### src/rtl/input_controller.sv
// Switch/button front end for the IN instruction: synchronizers, debouncer, press pulse and request/valid handshake.
// Optional macro INPUT_DEBOUNCE_EN enables the debounce counter; without it the button level is taken as-is.
module input_controller #(
   parameter int DATA_WIDTH      = 4,
   parameter int EXT_WIDTH       = 32,
   parameter int DEBOUNCE_CYCLES = 1000000,
   parameter int SIGN_EXTEND     = 0
) (
   input  logic                  input_clock,
   input  logic                  reset,
   input  logic [DATA_WIDTH-1:0] switch_imediato,
   input  logic                  switch_continue,
   input  logic                  in_req,
   output logic [EXT_WIDTH-1:0]  in_data,
   output logic                  in_valid,
   output logic                  waiting,
   output logic                  press_pulse
);

   if (EXT_WIDTH < DATA_WIDTH || DEBOUNCE_CYCLES < 1) begin : g_bad_param
      $error("input_controller: EXT_WIDTH must be >= DATA_WIDTH and DEBOUNCE_CYCLES >= 1");
   end

   // Handshake: in_req is a level held by the control unit until it has seen in_valid;
   // in_valid is a one-cycle pulse and in_data is valid in that cycle (and held afterwards).

   logic [1:0]            cont_sync;
   logic                  cont_s;
   logic [DATA_WIDTH-1:0] sw_meta;
   logic [DATA_WIDTH-1:0] sw_s;
   logic                  deb;

   assign cont_s = cont_sync[1];

   always_ff @(posedge input_clock or posedge reset) begin
      if (reset) begin
         cont_sync <= '0;
         sw_meta   <= '0;
         sw_s      <= '0;
      end else begin
         cont_sync <= {cont_sync[0], switch_continue};
         sw_meta   <= switch_imediato;
         sw_s      <= sw_meta;
      end
   end

`ifdef INPUT_DEBOUNCE_EN
   localparam int CNT_W = $clog2(DEBOUNCE_CYCLES + 1);
   localparam logic [CNT_W-1:0] CNT_LAST = CNT_W'(DEBOUNCE_CYCLES - 1);

   logic [CNT_W-1:0] deb_cnt;
   logic             deb_q;

   // Counter only runs while the synchronized level disagrees with the accepted one.
   always_ff @(posedge input_clock or posedge reset) begin
      if (reset) begin
         deb         <= 1'b0;
         deb_q       <= 1'b0;
         deb_cnt     <= '0;
         press_pulse <= 1'b0;
      end else begin
         deb_q       <= deb;
         press_pulse <= deb & ~deb_q;
         if (cont_s == deb) begin
            deb_cnt <= '0;
         end else if (deb_cnt == CNT_LAST) begin
            deb     <= cont_s;
            deb_cnt <= '0;
         end else begin
            deb_cnt <= deb_cnt + 1'b1;
         end
      end
   end
`else
   // Fast-simulation build: deb simply trails cont_s by one cycle, so the edge is seen one stage earlier.
   always_ff @(posedge input_clock or posedge reset) begin
      if (reset) begin
         deb         <= 1'b0;
         press_pulse <= 1'b0;
      end else begin
         deb         <= cont_s;
         press_pulse <= cont_s & ~deb;
      end
   end
`endif

   logic [EXT_WIDTH-1:0] sw_ext;

   always_comb begin
      if (SIGN_EXTEND != 0) sw_ext = EXT_WIDTH'($signed(sw_s));
      else                  sw_ext = EXT_WIDTH'(sw_s);
   end

   typedef enum logic [1:0] {
      IDLE       = 2'd0,
      WAIT_PRESS = 2'd1,
      DELIVER    = 2'd2,
      WAIT_DROP  = 2'd3
   } state_t;

   state_t state;
   state_t state_nxt;
   logic   capture;

   always_ff @(posedge input_clock or posedge reset) begin
      if (reset) begin
         state   <= IDLE;
         in_data <= '0;
      end else begin
         state <= state_nxt;
         if (capture) in_data <= sw_ext;
      end
   end

   // A dropped request wins over a simultaneous press; WAIT_DROP guarantees one press per request.
   always_comb begin
      state_nxt = state;
      waiting   = 1'b0;
      in_valid  = 1'b0;
      capture   = 1'b0;
      case (state)
         IDLE: begin
            if (in_req) state_nxt = WAIT_PRESS;
         end
         WAIT_PRESS: begin
            waiting = 1'b1;
            if (!in_req) begin
               state_nxt = IDLE;
            end else if (press_pulse) begin
               capture   = 1'b1;
               state_nxt = DELIVER;
            end
         end
         DELIVER: begin
            in_valid  = 1'b1;
            state_nxt = WAIT_DROP;
         end
         WAIT_DROP: begin
            if (!in_req) state_nxt = IDLE;
         end
         default: state_nxt = IDLE;
      endcase
   end

endmodule

### config.mk
export PLATFORM = ihp-sg13g2
export DESIGN_NAME = input_controller
export DESIGN_NICKNAME = d
export VERILOG_FILES = /design/src/rtl/input_controller.sv
export SDC_FILE = /design/constraint.sdc
export NUM_CORES = 1
export LEC_CHECK = 0
export BUFFER_PORTS_ARGS = -buffer_cell sg13g2_buf_4
export CAP_MARGIN = 30
export CORE_AREA = 24 24 87 90
export CTS_BUF_LIST = sg13g2_buf_4
export DETAILED_ROUTE_END_ITERATION = 10
export DIE_AREA = 0 0 111 114
export GPL_ROUTABILITY_DRIVEN = 0
export MAX_ROUTING_LAYER = Metal4
export PLACE_DENSITY = 0.68
export SYNTH_ARGS = -nofsm -noshare
export SYNTH_HDL_FRONTEND = slang
export SYNTH_SLANG_ARGS = --single-unit
### constraint.sdc
create_clock -name input_clock -period 2.2 [get_ports input_clock]
set_clock_uncertainty 0.2 [all_clocks]
set_input_delay 0.22 -clock input_clock [delete_from_list [all_inputs] [get_ports input_clock]]
set_output_delay 0.22 -clock input_clock [all_outputs]
set_load 0.03 [all_outputs]
# Word level (Yosys, flattened, before mapping)
# Cells that the tools add are included.
[totals]
input_bits = 8
word_cells = 27
out_inout_bits = 35
register_bits = 18
[classes]
n_bitwise = 2
mux = 10
eq_ne = 6
n_reduce_logical = 2
[op_table]
columns = ["op", "count"]
rows = [
  ["2-bit two-way mux", 4],
  ["2-bit one-hot mux with 4 select lines", 1],
  ["1-bit two-way mux", 5],
  ["2-bit equality test (second input constant)", 2],
  ["2-bit inequality test (second input constant)", 2],
  ["3-bit inequality test (second input constant)", 1],
  ["3-bit AND reduction", 1],
  ["2-bit by 1-bit equality test with 1-bit output (second input constant)", 1],
  ["2-bit logical NOT", 1],
  ["1-bit AND", 1],
  ["1-bit NOT", 1],
]

# Longest topological paths before layout
[depth]
ltp_word = 3
depth_mapped = 3

==> impl_results.md <==
* DRC errors left at 0
* CP peak stage delay at about 0.20 ns
* Antenna violations before repair at 0
* Worst r2r src: state[0]$_DFFE_PP0P_
* R2r endpoint: in_data[3]$_DFFE_PP0P_
* Critical-path top delay cell: dfrbpq_1
* Syn Area/Cell at 20.5 um2
* Hold_sp: cont_sync[1]$_DFF_PP0_
* Share of layout cells above drive strength 1 at between 20% and 30%
* Total die area at between 0.01 and 0.015 mm2
* Cell Rows at 16
* Antenna-violating nets left at 0
* Clock Latency Late Sink at around 0.18 ns
* Num ports at 43
* TritonCTS clock tree: done
* R2R Setup Slk at around 1.2 ns
* Top_reg_cell synth: dfrbpq_1
* Post-CTS Setup Inserts at 0
* Rel. slew slack at between 90% and 100%
* Leak at between 0.1 and 0.15 uW
* YS warnings at 1
* Die width at about 110 um
* Number of max-cap violations at 0
* Nets at 102
* Total congestion overflow at 0
* Effective utilization at floorplan at between 30% and 40%
* Drt first pass iters at 3
* Hold Vio Cnt, Final at 0
* Drt wl/cell at roughly 25 um
* Crit path from: state[1]$_DFFE_PP0P_
* Area of the core at about 0.0038 mm2
* Largest area contributor in the netlist: dfrbpq_1
* Cells after DPL at 77
* CTS buffer count at 5
* Hold Crit Depth at 0
* Worst hold slack at 0.0129 ns
* Sink of the worst hold path: deb$_DFF_PP0_
* Via density at between 4 and 5
* Post-synth top cells: 28 x buf_1, 18 x dfrbpq_1, 4 x mux2_1
* Status: completed
* Most frequent cell after synthesis: buf_1
* Filler Cell Count at roughly 230
* WS Path Type: reg2out
* Final-report max-slew violation count at 0
* CTS root buf: buf_4
* Slew @ Worst Pin at between 0.15 and 0.2 ns
* Max VDD drop at roughly 2300 uV
* H-tree levels at 2
* Mapped cell area at between 0.001 and 0.0015 mm2
* Top cell type's share of synthesized area at between 60% and 70%
* Setup tns final at 0 ns
* Fmax achieved at a little over 0.9 GHz
* Final Setup Violations at 0
* DP HPWL at approximately 1900 um
* Pin count of the biggest net entering global routing at 8
* Reg clk slew, reported paths at approximately 0.040 ns
* Max-fanout violation count at 0
* Non-filler instance count after layout at 94
* Synthesized flop and latch total at 18
* Clock Tree Buf Depth at 2
* Critical Path Fanout Max at 4
* Vias in the first global route at about 470
* Routed vias at slightly below 400
* All-layer global routing usage at a little under 4%
* Starting DRC count in detailed routing at 19
* Startpoint Class: flop
* Pwr/cell area at just over 500 mW/mm2
* Required @ worst endpoint at between 1.5 and 2 ns
* Tapcell Cnt at 0
* CTS Sinks at 18
* Ranking of synthesized cells by area: dfrbpq_1 69%, buf_1 16%, mux2_1 5.7%
* Synthesized instance count at 62
* Syn-to-layout area delta at 36.0%
* Hold WC Path Type: reg2reg
* Sequential fraction of the synthesis area at a little over two thirds
* # diodes at 0
* Period Utilization, post-route at between 40% and 50%
* Final min period at between 1 and 1.5 ns
* Final WL at 2320 um
* Cell variety after synth at 12
* Worst Setup End Kind: output port
* Port Buffer Count at 14
* Worst Path Arrival at between 0.6 and 0.7 ns
* R2R depth at 3
* First-pass GRT wire length at approximately 3400 um
* Unrepaired setup endpoints after global routing: no
* Die height at between 100 and 150 um
* Crit path cell chain: inv_1 > nor2_1 > buf_4
worst max-delay path: cells and delay by family, from the launching register on:
kind                   cells  cell delay, ns
AND/OR/NAND/NOR            1            0.08
flip-flops                 1            0.20
buffers and inverters      2            0.20
sequential cells by signal (all words and copies together), names as in the netlist:
register and count:
sw_s 4, deb 1, press_pulse 1, in_data 4, cont_sync 2, state 2, sw_meta 4
kinds of logic (layout without fill, tap and decap cells):
| logic type | Yosys count | in the layout | synth area share, % |
|---|---|---|---|
| buffers and inverters | 31 | 36 | 17.4 |
| flip-flops | 18 | 18 | 69.4 |
| AND/OR/NAND/NOR | 5 | 5 | 4.14 |
| multiplexers | 4 | 4 | 5.71 |
| AO/OA/AOI/OAI | 3 | 3 | 2.71 |
| other | 1 | 28 | 0.571 |
layer usage:
layer / global-route usage (%) / vias to the layer above / wire length, um
Metal1: - / 218 / -
Metal5: - / - / 0
Metal2: 5.90 / 176 / 1020
Metal3: 5.20 / 0 / 1300
Metal4: 0 / 0 / 0
power by group:
group	switching, uW	internal (uW)
combinational	107	84.5
clock	70.2	86.0
sequential	21.3	510
area by class of cell:
type	instances	area [um2]	area share (%)
sequential	18	882	51.1
timing repair buffer	26	381	22.1
tie	28	203	11.8
multi-input combinational	12	160	9.24
clock buffer	5	72.6	4.20
inverter	3	18.1	1.05
clock inverter	2	10.9	0.630
what timing repair did:
item,4_1_cts,5_1_grt
gates resized for setup,0,0
hold buffers,10,0
hold endpoints to repair,10,0
how the worst max path moves through the flow:
stage | cells after the start | endpoint
final | 3 | in_valid
after global routing | 3 | in_valid
after CTS | 3 | in_valid
after detailed placement | 4 | in_data[3]$_DFFE_PP0P_
after global placement | 3 | in_data[3]$_DFFE_PP0P_
after floorplan | 3 | in_data[0]$_DFFE_PP0P_
through the flow:
stage               instance area [um2]  total power (uW)  utilization [%]  setup slack, ns
global route                       1730               915             45.4             1.04
global placement                   1480               715             38.9             1.19
detailed placement                 1480               718             38.9             1.17
floorplan                          1470               649                -             1.20
finish                             1730               879             45.4             1.12
CTS                                1730               886             45.4             1.10
cells in the final DEF (no fill, tap or decap), drive strengths merged:
cell,n
tielo,28
buf,21
dfrbpq,18
dlygate4sd3,10
inv,5
mux2,4
nor2b,2
a22oi,2
nand2,1
nor3,1
a21o,1
nor2,1
Power figures use the tool's default switching activity.
